===== config.mk =====
export PLATFORM = asap7
export DESIGN_NAME = wb_multi_src_arb
export DESIGN_NICKNAME = d
export VERILOG_FILES = /design/src/rtl/wb_pkg.sv /design/src/rtl/wb_age_arb.sv /design/src/rtl/wb_multi_src_arb.sv
export SDC_FILE = /design/constraint.sdc
export NUM_CORES = 1
export LEC_CHECK = 0
export ABC_AREA = 1
export BUFFER_PORTS_ARGS = -buffer_cell BUFx3_ASAP7_75t_R
export CAP_MARGIN = 0
export CORE_MARGIN = 3
export CORE_UTILIZATION = 27
export CORNER = TC
export DETAILED_ROUTE_END_ITERATION = 8
export SYNTH_ARGS = -nofsm -noshare
export SYNTH_HDL_FRONTEND = slang
export SYNTH_HIERARCHICAL = 1
export SYNTH_MINIMUM_KEEP_SIZE = 0
export SYNTH_SLANG_ARGS = --single-unit

===== constraint.sdc =====
# times in ps, capacitances in fF
create_clock -name clk_i -period 590 [get_ports clk_i]
set_input_delay 29.5 -clock clk_i [delete_from_list [all_inputs] [get_ports clk_i]]
set_output_delay 29.5 -clock clk_i [all_outputs]
set_load 1 [all_outputs]

===== src/rtl/wb_pkg.sv =====
// Shared constants for the writeback stage: default widths and the
// source index map. Index order is program order for captures that
// land in the same cycle, so EX must stay below LSU.
package wb_pkg;

    localparam int XLEN       = 32;
    localparam int RF_ADDR_W  = 5;
    localparam int WB_NUM_SRC = 2;

    localparam int WB_SRC_EX  = 0;
    localparam int WB_SRC_LSU = 1;
    localparam int WB_SRC_MD  = 2;

endpackage


===== src/rtl/wb_age_arb.sv =====
// Oldest-first arbiter over NUM_SRC slots using an older-than matrix.
// Latency: grant is combinational from registered age/valid state; matrix updates on capture.
// Backpressure: none here; the parent throttles sources by freeing slots only on grant.
module wb_age_arb
    import wb_pkg::*;
#(
    parameter int NUM_SRC = WB_NUM_SRC
) (
    input  logic                             clk_i,
    input  logic                             rst_ni,
    input  logic [NUM_SRC-1:0]               valid_i,
    input  logic [NUM_SRC-1:0]               capture_i,
    output logic [NUM_SRC-1:0]               grant_o,
    output logic [NUM_SRC-1:0][NUM_SRC-1:0]  older_o
);

    // older_q[i][j] = 1 means slot i holds an entry older than slot j
    logic [NUM_SRC-1:0][NUM_SRC-1:0] older_q, older_d;

    assign older_o = older_q;

    // A captured slot becomes younger than every held entry; same-cycle captures order by index
    always_comb begin
        older_d = older_q;
        for (int i = 0; i < NUM_SRC; i++) begin
            if (capture_i[i]) begin
                for (int j = 0; j < NUM_SRC; j++) begin
                    if (j != i) begin
                        if (capture_i[j]) begin
                            older_d[i][j] = (i < j);
                        end else begin
                            older_d[i][j] = 1'b0;
                            older_d[j][i] = 1'b1;
                        end
                    end
                end
            end
        end
    end

    // Age matrix register, cleared on reset
    always_ff @(posedge clk_i or negedge rst_ni) begin
        if (!rst_ni) begin
            older_q <= '0;
        end else begin
            older_q <= older_d;
        end
    end

    // Grant the valid slot that is older than every other valid slot
    always_comb begin
        grant_o = '0;
        for (int i = 0; i < NUM_SRC; i++) begin
            grant_o[i] = valid_i[i];
            for (int j = 0; j < NUM_SRC; j++) begin
                if (j != i && valid_i[j] && !older_q[i][j]) begin
                    grant_o[i] = 1'b0;
                end
            end
        end
    end

endmodule


===== src/rtl/wb_multi_src_arb.sv =====
// Merges NUM_SRC writeback sources through one-entry slots onto a registered RF write port.
// Latency: accept in N, slot valid/grant in N+1, rf_we_o in N+2; forwarding is combinational.
// Backpressure: src_ready_o is low only while a held slot waits behind older entries.
module wb_multi_src_arb
    import wb_pkg::*;
#(
    parameter int NUM_SRC = WB_NUM_SRC,
    parameter int DATA_W  = XLEN,
    parameter int ADDR_W  = RF_ADDR_W,
    parameter int NUM_FWD = 2
) (
    input  logic                             clk_i,
    input  logic                             rst_ni,
    input  logic [NUM_SRC-1:0]               src_valid_i,
    output logic [NUM_SRC-1:0]               src_ready_o,
    input  logic [NUM_SRC-1:0]               src_we_i,
    input  logic [NUM_SRC-1:0][ADDR_W-1:0]   src_waddr_i,
    input  logic [NUM_SRC-1:0][DATA_W-1:0]   src_wdata_i,
    output logic                             rf_we_o,
    output logic [ADDR_W-1:0]                rf_waddr_o,
    output logic [DATA_W-1:0]                rf_wdata_o,
    input  logic [NUM_FWD-1:0][ADDR_W-1:0]   fwd_addr_i,
    output logic [NUM_FWD-1:0]               fwd_hit_o,
    output logic [NUM_FWD-1:0][DATA_W-1:0]   fwd_data_o,
    output logic                             busy_o
);

    logic [NUM_SRC-1:0]               slot_vld_q, slot_vld_d;
    logic [NUM_SRC-1:0][ADDR_W-1:0]   slot_addr_q, slot_addr_d;
    logic [NUM_SRC-1:0][DATA_W-1:0]   slot_data_q, slot_data_d;
    logic [NUM_SRC-1:0]               grant, accept, load;
    logic [NUM_SRC-1:0][NUM_SRC-1:0]  older;
    logic                             rf_we_q, rf_we_d;
    logic [ADDR_W-1:0]                rf_waddr_q, rf_waddr_d;
    logic [DATA_W-1:0]                rf_wdata_q, rf_wdata_d;
    logic [NUM_FWD-1:0][NUM_SRC-1:0]  fwd_match, fwd_sel;

    // Ready comes from registered state only: empty slot, or slot draining this cycle
    assign src_ready_o = ~slot_vld_q | grant;
    assign accept      = src_valid_i & src_ready_o;

    assign rf_we_o    = rf_we_q;
    assign rf_waddr_o = rf_waddr_q;
    assign rf_wdata_o = rf_wdata_q;
    assign busy_o     = (|slot_vld_q) | rf_we_q;

    // Only real writes occupy a slot; x0 and non-writing requests are dropped on accept
    always_comb begin
        load = '0;
        for (int i = 0; i < NUM_SRC; i++) begin
            load[i] = accept[i] & src_we_i[i] & (src_waddr_i[i] != '0);
        end
    end

    wb_age_arb #(
        .NUM_SRC (NUM_SRC)
    ) u_age_arb (
        .clk_i     (clk_i),
        .rst_ni    (rst_ni),
        .valid_i   (slot_vld_q),
        .capture_i (load),
        .grant_o   (grant),
        .older_o   (older)
    );

    // Slot next state: a granted slot frees and may be refilled in the same cycle
    always_comb begin
        slot_vld_d  = slot_vld_q & ~grant;
        slot_addr_d = slot_addr_q;
        slot_data_d = slot_data_q;
        for (int i = 0; i < NUM_SRC; i++) begin
            if (load[i]) begin
                slot_vld_d[i]  = 1'b1;
                slot_addr_d[i] = src_waddr_i[i];
                slot_data_d[i] = src_wdata_i[i];
            end
        end
    end

    // RF stage next state: one-hot OR-mux of the granted slot, zero when idle
    always_comb begin
        rf_we_d    = |grant;
        rf_waddr_d = '0;
        rf_wdata_d = '0;
        for (int i = 0; i < NUM_SRC; i++) begin
            if (grant[i]) begin
                rf_waddr_d = rf_waddr_d | slot_addr_q[i];
                rf_wdata_d = rf_wdata_d | slot_data_q[i];
            end
        end
    end

    // Slot and RF output registers; reset discards pending entries without a write
    always_ff @(posedge clk_i or negedge rst_ni) begin
        if (!rst_ni) begin
            slot_vld_q  <= '0;
            slot_addr_q <= '0;
            slot_data_q <= '0;
            rf_we_q     <= 1'b0;
            rf_waddr_q  <= '0;
            rf_wdata_q  <= '0;
        end else begin
            slot_vld_q  <= slot_vld_d;
            slot_addr_q <= slot_addr_d;
            slot_data_q <= slot_data_d;
            rf_we_q     <= rf_we_d;
            rf_waddr_q  <= rf_waddr_d;
            rf_wdata_q  <= rf_wdata_d;
        end
    end

    // Per forwarding port: which valid slots hold the queried non-zero address
    always_comb begin
        fwd_match = '0;
        for (int p = 0; p < NUM_FWD; p++) begin
            for (int i = 0; i < NUM_SRC; i++) begin
                fwd_match[p][i] = slot_vld_q[i] && (fwd_addr_i[p] != '0)
                                  && (slot_addr_q[i] == fwd_addr_i[p]);
            end
        end
    end

    // Keep only the youngest matching slot: every other match must be older than it
    always_comb begin
        fwd_sel = '0;
        for (int p = 0; p < NUM_FWD; p++) begin
            for (int i = 0; i < NUM_SRC; i++) begin
                fwd_sel[p][i] = fwd_match[p][i];
                for (int j = 0; j < NUM_SRC; j++) begin
                    if (j != i && fwd_match[p][j] && !older[j][i]) begin
                        fwd_sel[p][i] = 1'b0;
                    end
                end
            end
        end
    end

    // Forward the youngest slot hit, else the RF stage, else nothing
    always_comb begin
        fwd_hit_o  = '0;
        fwd_data_o = '0;
        for (int p = 0; p < NUM_FWD; p++) begin
            if (|fwd_sel[p]) begin
                fwd_hit_o[p] = 1'b1;
                for (int i = 0; i < NUM_SRC; i++) begin
                    if (fwd_sel[p][i]) begin
                        fwd_data_o[p] = fwd_data_o[p] | slot_data_q[i];
                    end
                end
            end else if (rf_we_q && (fwd_addr_i[p] != '0) && (rf_waddr_q == fwd_addr_i[p])) begin
                fwd_hit_o[p]  = 1'b1;
                fwd_data_o[p] = rf_wdata_q;
            end
        end
    end

endmodule


==> run_results.csv, run 1 <==
group,metric,value,unit
final_layout,final_util,0.356,
drt,initialDrtViolationCount,102,
clock_network,cts_root_buffer,"BUFx8",
logic_synthesis,postSynthAreaPerCell,0.152,µm²
sta,setup_ws,73.8,ps
sta,skew,8.56,ps
die,die_y,29.4,µm
global_route,overflow,0,
final_layout,multi_input_area,90.3,µm²
worst_hold_path,holdCritPathClass,"input port to flop",
logic_synthesis,yosys_warnings,33,
final_layout,drive_gt1_frac,0.476,
power_and_ir_drop,internal-power,0.970,mW
placement,dp_hpwl,3000,µm
worst_setup_path,path_cells,"XNOR2x1 > NOR2x1 > NAND2x1 > NOR2x1 > OAI21x1 > BUFx6f > NOR2x1 > NOR2x2 > NAND2x2 > BUFx3",
worst_setup_path,cp-startpoint,"slot_addr_q[1]$_DFFE_PN0P_",
global_route,grt_util_all_layers,0.0597,
worst_setup_path,cp.arrival,487,ps
worst_setup_path,worstSetupPathType,"flop to primary output",
clock_network,clkTransAtPathRegs,12,ps
drt,totalWireLength,4220,µm
drt,via_per_inst,6.33,
final_layout,instances_no_fill,1648,
drt,dr_total_vias,10400,
final_layout,nFillCells,2508,
die,fp.dieW,29.4,µm
power_and_ir_drop,powerDensity,8880,nW/µm²
drt,drtAntennaViolNets,0,
flow_run,cap_viol_max_count,0,
final_layout,syn_to_final_growth,29.0,%
sta,drv_slew,0,
logic_synthesis,synthCells,974,
sta,fin_crit_sh,0.875,
status,status,"finished, final reports clean",
power_and_ir_drop,power_frac_seq,0.352,
worst_hold_path,worstHoldStart,"src_wdata_i[63]",
clock_network,clk_latency,83,ps
worst_setup_path,endpoint_kind,"primary output",
placement,dp.cells,1389,
clock_network,clock-sinks,116,
die,core,535,µm²
die,initial_core_util,0.276,
power_and_ir_drop,switching_power,0.719,mW
global_route,grt_first_pass_wirelength,6160,µm
clock_network,cts_made_buffers,17,
worst_setup_path,reg2reg_to,"slot_data_q[15]$_DFFE_PN0P_",
worst_setup_path,worst_path_max_delay_cell,"DFFASRHQNx1",
sta,worst_pin_slew,263,ps
clock_network,clockBufferDepth,2,
worst_setup_path,r2r_setup_slack,141,ps
worst_setup_path,worstRegToRegCells,12,
drt,firstDrtPassIters,4,
power_and_ir_drop,p_sw_frac,0.426,
sta,setup_viol_count_final,0,
power_and_ir_drop,leakage,155,nW
worst_setup_path,crit-reg2reg-launch,"slot_vld_q[0]$_DFF_PN0_",
worst_setup_path,crit_top_cell,"NOR2x1",
power_and_ir_drop,power,1.69,mW
global_route,grt_pass1_vias,10000,
sta,tns,0,ps
sta,hold_viol,0,
power_and_ir_drop,clkPwrFrac,0.219,
placement,dp_slack,175,ps
die,rows,85,
sta,rsz0062_at_grt,"false",
sta,min_period,516,ps
placement,place.port_buffers,196,
global_route,grt_max_degree,67,
drt,routedWlPerCell,2.56,µm
die,die-area,863,µm²
drt,drc,0,
final_layout,nets,1555,
worst_setup_path,cp.required,561,ps
die,io_pins,197,
worst_hold_path,min_to,"slot_data_q[63]$_DFFE_PN0P_",
worst_setup_path,start_kind,"flop",
placement,place_congestion,0.555,
logic_synthesis,synth_area,148,µm²
sta,relSlewSlack,0.178,
clock_network,cts_tree,"done",
power_and_ir_drop,combPwrFrac,0.429,
final_layout,antenna_cells,0,
worst_setup_path,cp_max_fo,65,
final_layout,register_area,44.0,µm²
clock_network,htreeDepth,4,
power_and_ir_drop,ir_drop,2940,µV
worst_hold_path,whs_path_depth,4,
sta,max_freq,1940,MHz
worst_setup_path,slowest_delay,94,ps
[cell type report]
cell class	instances	area share
multi-input cells	714	0.474
flip-flops and latches	116	0.231
repair buffers	438	0.188
clock buffers	27	0.0368
tie cells	116	0.0267
well taps	170	0.0260
inverters	62	0.0158
clock inverters	5	0.00199
[worst max-delay path: cells and delay by family, from the launching register on]
family                 cells  cell delay [ps]
AND/OR/NAND/NOR            6              124
AO/OA/AOI/OAI              1               11
buffers and inverters      2               79
XOR/XNOR                   1               38
flip-flops                 1               94
[flip-flops by register name, indices dropped and copies added, names as in the netlist]
register and flops:
rf_waddr_o 5, rf_wdata_o 32, rf_we_o 1, slot_addr_q 10, slot_data_q 64, slot_vld_q 2, u_age_arb/older_o 2
[power groups by stage]
stage               Combinational [mW]  Clock (mW)  Sequential (mW)
detailed placement               0.647           0            0.601
global placement                 0.643           0            0.599
finish                           0.725       0.370            0.595
floorplan                        0.545           0            0.555
CTS                              0.731       0.376            0.597
global route                     0.764       0.386            0.608
[what timing repair did]
| item | in CTS | in global routing |
|---|---|---|
| setup buffers | 0 | 0 |
| endpoints found under the hold margin | 136 | 10 |
| hold buffers | 220 | 7 |
| resized for setup | 0 | 0 |
[layer usage]
metal	GRT usage	wire, µm
M2	0.118	1520
M3	0.114	1970
M4	0.0341	467
M5	0.0267	270
M6	0	0
M7	0	0
[through the flow]
step / area, µm² / hold slack, ps
detailed placement: 166 / 53.1
CTS: 190 / 0.153
global placement: 166 / 52.9
finish: 190 / 7.36
floorplan: 153 / 8.34
global route: 190 / 1.42
[cells in the final DEF (no fill, tap or decap), drive strengths merged]
master	instances
AOI21	7
NAND2	99
BUF	465
NOR2	299
OAI21	10
OR5	2
INV	67
OAI22	36
OR3	1
AND2	7
NAND3	68
XOR2	17
OA21	2
AO22	1
AND3	4
AOI211	2
NOR3	64
XNOR2	20
AO21	74
TIEHI	116
AOI22	1
DFFASRHQN	116
[worst max path at each step]
stage                                          end  cells after the start
detailed placement                  fwd_data_o[15]                     10
floorplan           u_age_arb/older_o[1]$_DFF_PN0_                     11
finish                              fwd_data_o[15]                     10
global route                        fwd_data_o[14]                     10
CTS                                 fwd_data_o[15]                     10
global placement                    fwd_data_o[15]                     10
No activity file was read; power rests on OpenSTA's default activity.
==> inputs of run 2 (changes only) <==
- CORE_MARGIN: 3 -> not set
- PLACE_DENSITY_LB_ADDON: not set -> 0.25
==> run_results.csv, run 2 (synthesized netlist as in run 1, its figures left out) <==
group,metric,value,unit
placement,dp.cells,1395,
worst_hold_path,whs_path_depth,4,
final_layout,nFillCells,2618,
die,rows,86,
sta,skew,9.63,ps
drt,dr_total_vias,10400,
clock_network,cts_resized,0,
sta,timing.hold.ws,6.34,ps
clock_network,clock-sinks,116,
global_route,grtUsagem2,0.169,
worst_setup_path,slowest_delay,97,ps
clock_network,clk_latency,83,ps
final_layout,drive_gt1_frac,0.477,
global_route,grt_max_degree,75,
sta,worst_pin_slew,229,ps
worst_hold_path,min_to,"slot_data_q[22]$_DFFE_PN0P_",
final_layout,syn_to_final_growth,29.0,%
sta,tns,0,ps
worst_hold_path,holdCritPathClass,"input port to flop",
drt,wl_m4,253,µm
drt,dr_wl_m3,1930,µm
worst_hold_path,worstHoldStart,"src_wdata_i[22]",
sta,rsz0062_at_grt,"false",
drt,routedWlPerCell,2.35,µm
drt,initialDrtViolationCount,185,
clock_network,cts_root_buffer,"BUFx8",
drt,wirelength_m2,1580,µm
die,io_pins,197,
worst_setup_path,cp_top_family,"compound AO/OA/AOI/OAI gates",
final_layout,largest_reg_flops,64,
worst_setup_path,cp.required,561,ps
power_and_ir_drop,leakage,155,nW
worst_setup_path,path_buf_inv,2,
global_route,grt_util_all_layers,0.0753,
drt,drc,0,
final_layout,top_register,"slot_data_q",
die,core,542,µm²
sta,fin_crit_sh,0.912,
clock_network,cts_made_buffers,17,
flow_run,cap_viol_max_count,0,
final_layout,antenna_cells,0,
drt,via_per_inst,6.27,
global_route,grt_first_pass_wirelength,5810,µm
global_route,overflow,0,
clock_network,cts_tree,"done",
worst_setup_path,cp_max_fo,24,
worst_setup_path,worst_path_max_delay_cell,"OAI21x1",
drt,totalWireLength,3880,µm
worst_setup_path,start_kind,"flop",
final_layout,instances_no_fill,1652,
final_layout,nets,1557,
worst_setup_path,cp.arrival,509,ps
clock_network,htreeDepth,4,
die,die_y,25.4,µm
global_route,m4_usage,0.0272,
final_layout,layout_commonest_cell,"BUFx2",
global_route,grt.busiest_layer,"M2",
power_and_ir_drop,powerDensity,8840,nW/µm²
clock_network,clockBufferDepth,2,
placement,dp_hpwl,2600,µm
placement,place.port_buffers,196,
placement,place_congestion,0.545,
final_layout,most-common-layout-cells,"227 x BUFx2, 207 x BUFx3, 181 x NOR2x1",
drt,drtAntennaViolNets,0,
die,initial_core_util,0.272,
clock_network,cts_hold_buf,216,
clock_network,cts_setup_buffers,0,
power_and_ir_drop,ir_drop,2360,µV
sta,hold_viol,0,
worst_setup_path,reg2reg_to,"slot_data_q[53]$_DFFE_PN0P_",
sta,relSlewSlack,0.284,
sta,min_period,538,ps
worst_setup_path,crit-reg2reg-launch,"slot_vld_q[1]$_DFF_PN0_",
worst_setup_path,worstSetupPathType,"flop to primary output",
worst_setup_path,path_cells,"XOR2x2 > NAND2x1 > NOR2x1 > NAND2x1 > OAI21x1 > BUFx6f > NOR2x2 > NOR2x2 > NAND2x2 > BUFx3",
sta,setup_viol_count_final,0,
global_route,grt_use_m3,0.152,
worst_setup_path,endpoint_kind,"primary output",
final_layout,final_util,0.352,
sta,drv_slew,0,
status,status,"finished, final reports clean",
global_route,grt_pass1_vias,10100,
drt,firstDrtPassIters,4,
sta,max_freq,1860,MHz
die,fp.dieW,25.4,µm
worst_setup_path,worstRegToRegCells,12,
clock_network,clkTransAtPathRegs,12,ps
die,die-area,644,µm²
worst_setup_path,r2r_setup_slack,157,ps
[run 2: changes by cell type in the layout (fill, tap and decap cells not counted), sizes merged]
cell  previous run  this run
BUF            465       467
[run 2: through the flow]
| stage | setup WS, ps | area, µm² | total power [mW] |
|---|---|---|---|
| floorplan | 287 | 153 | 1.10 |
| global placement | 149 | 167 | 1.24 |
| detailed placement | 144 | 167 | 1.24 |
| CTS | 56.7 | 190 | 1.70 |
| global route | 32.5 | 190 | 1.75 |
| finish | 51.6 | 190 | 1.68 |
[run 2: worst max path at each step]
stage | startpoint | slack [ps] | depth (start not counted) | endpoint
after floorplan | slot_vld_q[1]$_DFF_PN0_ | 287 | 11 | u_age_arb/older_o[1]$_DFF_PN0_
after global placement | slot_addr_q[2]$_DFFE_PN0P_ | 149 | 10 | fwd_data_o[50]
after detailed placement | slot_addr_q[2]$_DFFE_PN0P_ | 144 | 10 | fwd_data_o[52]
after CTS | slot_addr_q[2]$_DFFE_PN0P_ | 57 | 10 | fwd_data_o[52]
after global routing | slot_addr_q[2]$_DFFE_PN0P_ | 33 | 10 | fwd_data_o[50]
final | slot_addr_q[2]$_DFFE_PN0P_ | 52 | 10 | fwd_data_o[52]
[run 2: per-layer routing]
| metal | share of wire | vias to the layer above |
|---|---|---|
| M7 | 0 | - |
| M6 | 0 | 0 |
| M5 | 0.029 | 0 |
| M4 | 0.065 | 123 |
| M3 | 0.50 | 410 |
| M2 | 0.41 | 5889 |
| M1 | - | 3935 |
[run 2: layout make-up]
cell class	count	area, µm²	share of cell area
inverter	62	3.00	0.0158
multi-input combinational	714	90.3	0.474
clock buffer	27	7.03	0.0369
clock inverter	5	0.365	0.00191
tie	116	5.07	0.0266
timing repair buffer	440	35.7	0.187
sequential	116	44.0	0.231
tap	172	5.02	0.0263
[run 2: worst register-to-register path, delay by kind of cell (launching register included)]
family | cells | stage delay [ps]
buffers and inverters | 6 | 173
and+or+nand+nor | 4 | 131
DFF | 1 | 77
AOI/OAI and AO/OA | 2 | 46
[run 2: report_power, final]
group	switching (mW)	internal (mW)	leakage [nW]
Combinational	0.373	0.340	124
Clock	0.121	0.251	11.3
Sequential	0.222	0.377	19.4
==> inputs of run 3 (changes only) <==
- ABC_AREA: 1 -> not set
- CORE_UTILIZATION: 27 -> 60
- CTS_BUF_LIST: not set -> BUFx4_ASAP7_75t_R
==> run_results.csv, run 3 <==
group,metric,value,unit
clock_network,clk_latency,74,ps
final_layout,most-common-layout-cells,"203 x BUFx3, 123 x INVx1, 116 x DFFASRHQNx1, 116 x TIEHIx1, 79 x BUFx2",
drt,firstDrtPassIters,4,
final_layout,top_register,"slot_data_q",
power_and_ir_drop,power,1.08,mW
worst_setup_path,worst_path_max_delay_cell,"AOI22x1",
flow_run,cap_viol_max_count,0,
placement,placed_cell_area,119,µm²
final_layout,antenna_cells,0,
sta,setup_viol_count_final,0,
sta,fin_crit_sh,0.917,
global_route,grt_first_pass_wirelength,3910,µm
final_layout,final_util,0.810,
die,die-area,218,µm²
power_and_ir_drop,combPwrFrac,0.461,
sta,relSlewSlack,0.221,
drt,initialDrtViolationCount,275,
power_and_ir_drop,power_frac_seq,0.399,
worst_setup_path,start_kind,"flop",
die,die_y,14.8,µm
power_and_ir_drop,p_sw_frac,0.379,
sta,drv_slew,0,
placement,dp_slack,130,ps
global_route,grt_util_all_layers,0.144,
clock_network,clkTransAtPathRegs,22,ps
logic_synthesis,synthCells,686,
worst_setup_path,path_cells,"XOR2x2 > AND4x1 > NAND3x2 > AOI22x1 > AO221x2 > BUFx3",
final_layout,nFillCells,729,
status,status,"finished, final reports clean",
clock_network,clockBufferDepth,2,
power_and_ir_drop,leakage,102,nW
final_layout,syn_to_final_growth,30.9,%
drt,totalWireLength,2560,µm
power_and_ir_drop,internal-power,0.673,mW
sta,hold_viol,0,
global_route,grt_max_degree,117,
worst_hold_path,holdCritPathClass,"input port to flop",
clock_network,clock-sinks,116,
placement,dp_hpwl,1730,µm
final_layout,layout_commonest_cell,"BUFx3",
drt,via_per_inst,7.26,
logic_synthesis,postSynthAreaPerCell,0.142,µm²
die,core,158,µm²
clock_network,cts_root_buffer,"BUFx4",
clock_network,cts_hold_buf,75,
drt,drtAntennaViolNets,0,
clock_network,htreeDepth,4,
sta,setup_ws,48.9,ps
worst_setup_path,cp.arrival,512,ps
final_layout,stdcell_area,128,µm²
sta,skew,5.13,ps
power_and_ir_drop,switching_power,0.410,mW
worst_setup_path,slowest_delay,137,ps
power_and_ir_drop,powerDensity,8480,nW/µm²
global_route,grt_pass1_vias,7711,
logic_synthesis,yosys_warnings,33,
worst_setup_path,cp.required,561,ps
placement,place.port_buffers,196,
logic_synthesis,synth_area,97.6,µm²
sta,worst_pin_slew,249,ps
clock_network,cts_setup_buffers,0,
final_layout,largest_reg_flops,64,
global_route,overflow,0,
sta,rsz0062_at_grt,"false",
worst_setup_path,cp_max_fo,33,
clock_network,cts_resized,0,
drt,dr_total_vias,8381,
sta,tns,0,ps
die,fp.dieW,14.8,µm
final_layout,drive_gt1_frac,0.447,
clock_network,cts_tree,"done",
worst_setup_path,worstSetupPathType,"flop to primary output",
final_layout,nets,1141,
clock_network,cts_made_buffers,17,
power_and_ir_drop,clkPwrFrac,0.140,
drt,drc,0,
worst_setup_path,endpoint_kind,"primary output",
die,io_pins,197,
placement,place_congestion,0.570,
sta,max_freq,1850,MHz
die,initial_core_util,0.619,
sta,min_period,541,ps
power_and_ir_drop,ir_drop,3030,µV
die,rows,46,
drt,routedWlPerCell,2.21,µm
run 3: power groups by stage:
stage	combinational [mW]	clock [mW]	sequential, mW
after global placement	0.478	0	0.436
after global routing	0.521	0.159	0.437
final	0.499	0.152	0.432
after detailed placement	0.483	0	0.438
after floorplan	0.363	0	0.430
after CTS	0.494	0.151	0.432
run 3: layer usage:
metal	share of wire	up-vias	global-route usage	routed length (µm)
M3	0.50	870	0.307	1290
M5	0.047	2	0.0459	120
M7	0	-	0	0
M4	0.16	138	0.0463	420
M6	0.00078	0	0	2
M2	0.28	4392	0.306	721
M1	-	2979	-	-
run 3: layout make-up:
class	count	area, µm²	share of cell area
clock inverter	12	0.816	0.00639
inverter	125	5.55	0.0435
clock buffer	19	1.94	0.0152
sequential	116	44.0	0.344
tie	116	5.07	0.0397
timing repair buffer	284	23.9	0.187
multi-input combinational	391	43.8	0.343
tap	92	2.68	0.0210
run 3: path summary, 6_finish.rpt:
check	startpoint	to	slack, ps	cells past startpoint
min reg2reg	u_age_arb/older_o[1]$_DFF_PN0_	u_age_arb/older_o[1]$_DFF_PN0_	69	1
max in group asynchronous	rst_ni	rf_wdata_o[29]$_DFF_PN0_	502	4
max	slot_addr_q[9]$_DFFE_PN0P_	fwd_data_o[59]	49	6
max reg2reg	slot_vld_q[1]$_DFF_PN0_	slot_data_q[8]$_DFFE_PN0P_	147	9
min	src_wdata_i[60]	slot_data_q[60]$_DFFE_PN0P_	6	4
min in group asynchronous	rst_ni	slot_data_q[41]$_DFFE_PN0P_	12	4
run 3: stage by stage:
step	cells	hold slack (ps)
floorplan	799	8.34
global placement	1044	65.9
detailed placement	1045	67.3
CTS	1151	3.77
global route	1155	0.0723
finish	1155	5.64
run 3: worst max-delay path: cells and delay by family, from the launching register on:
family	cells	cell delay (ps)
and+or+nand+nor	2	96
AOI/OAI and AO/OA	2	205
DFF	1	72
xor gates and xnor gates	1	39
buffers and inverters	1	20
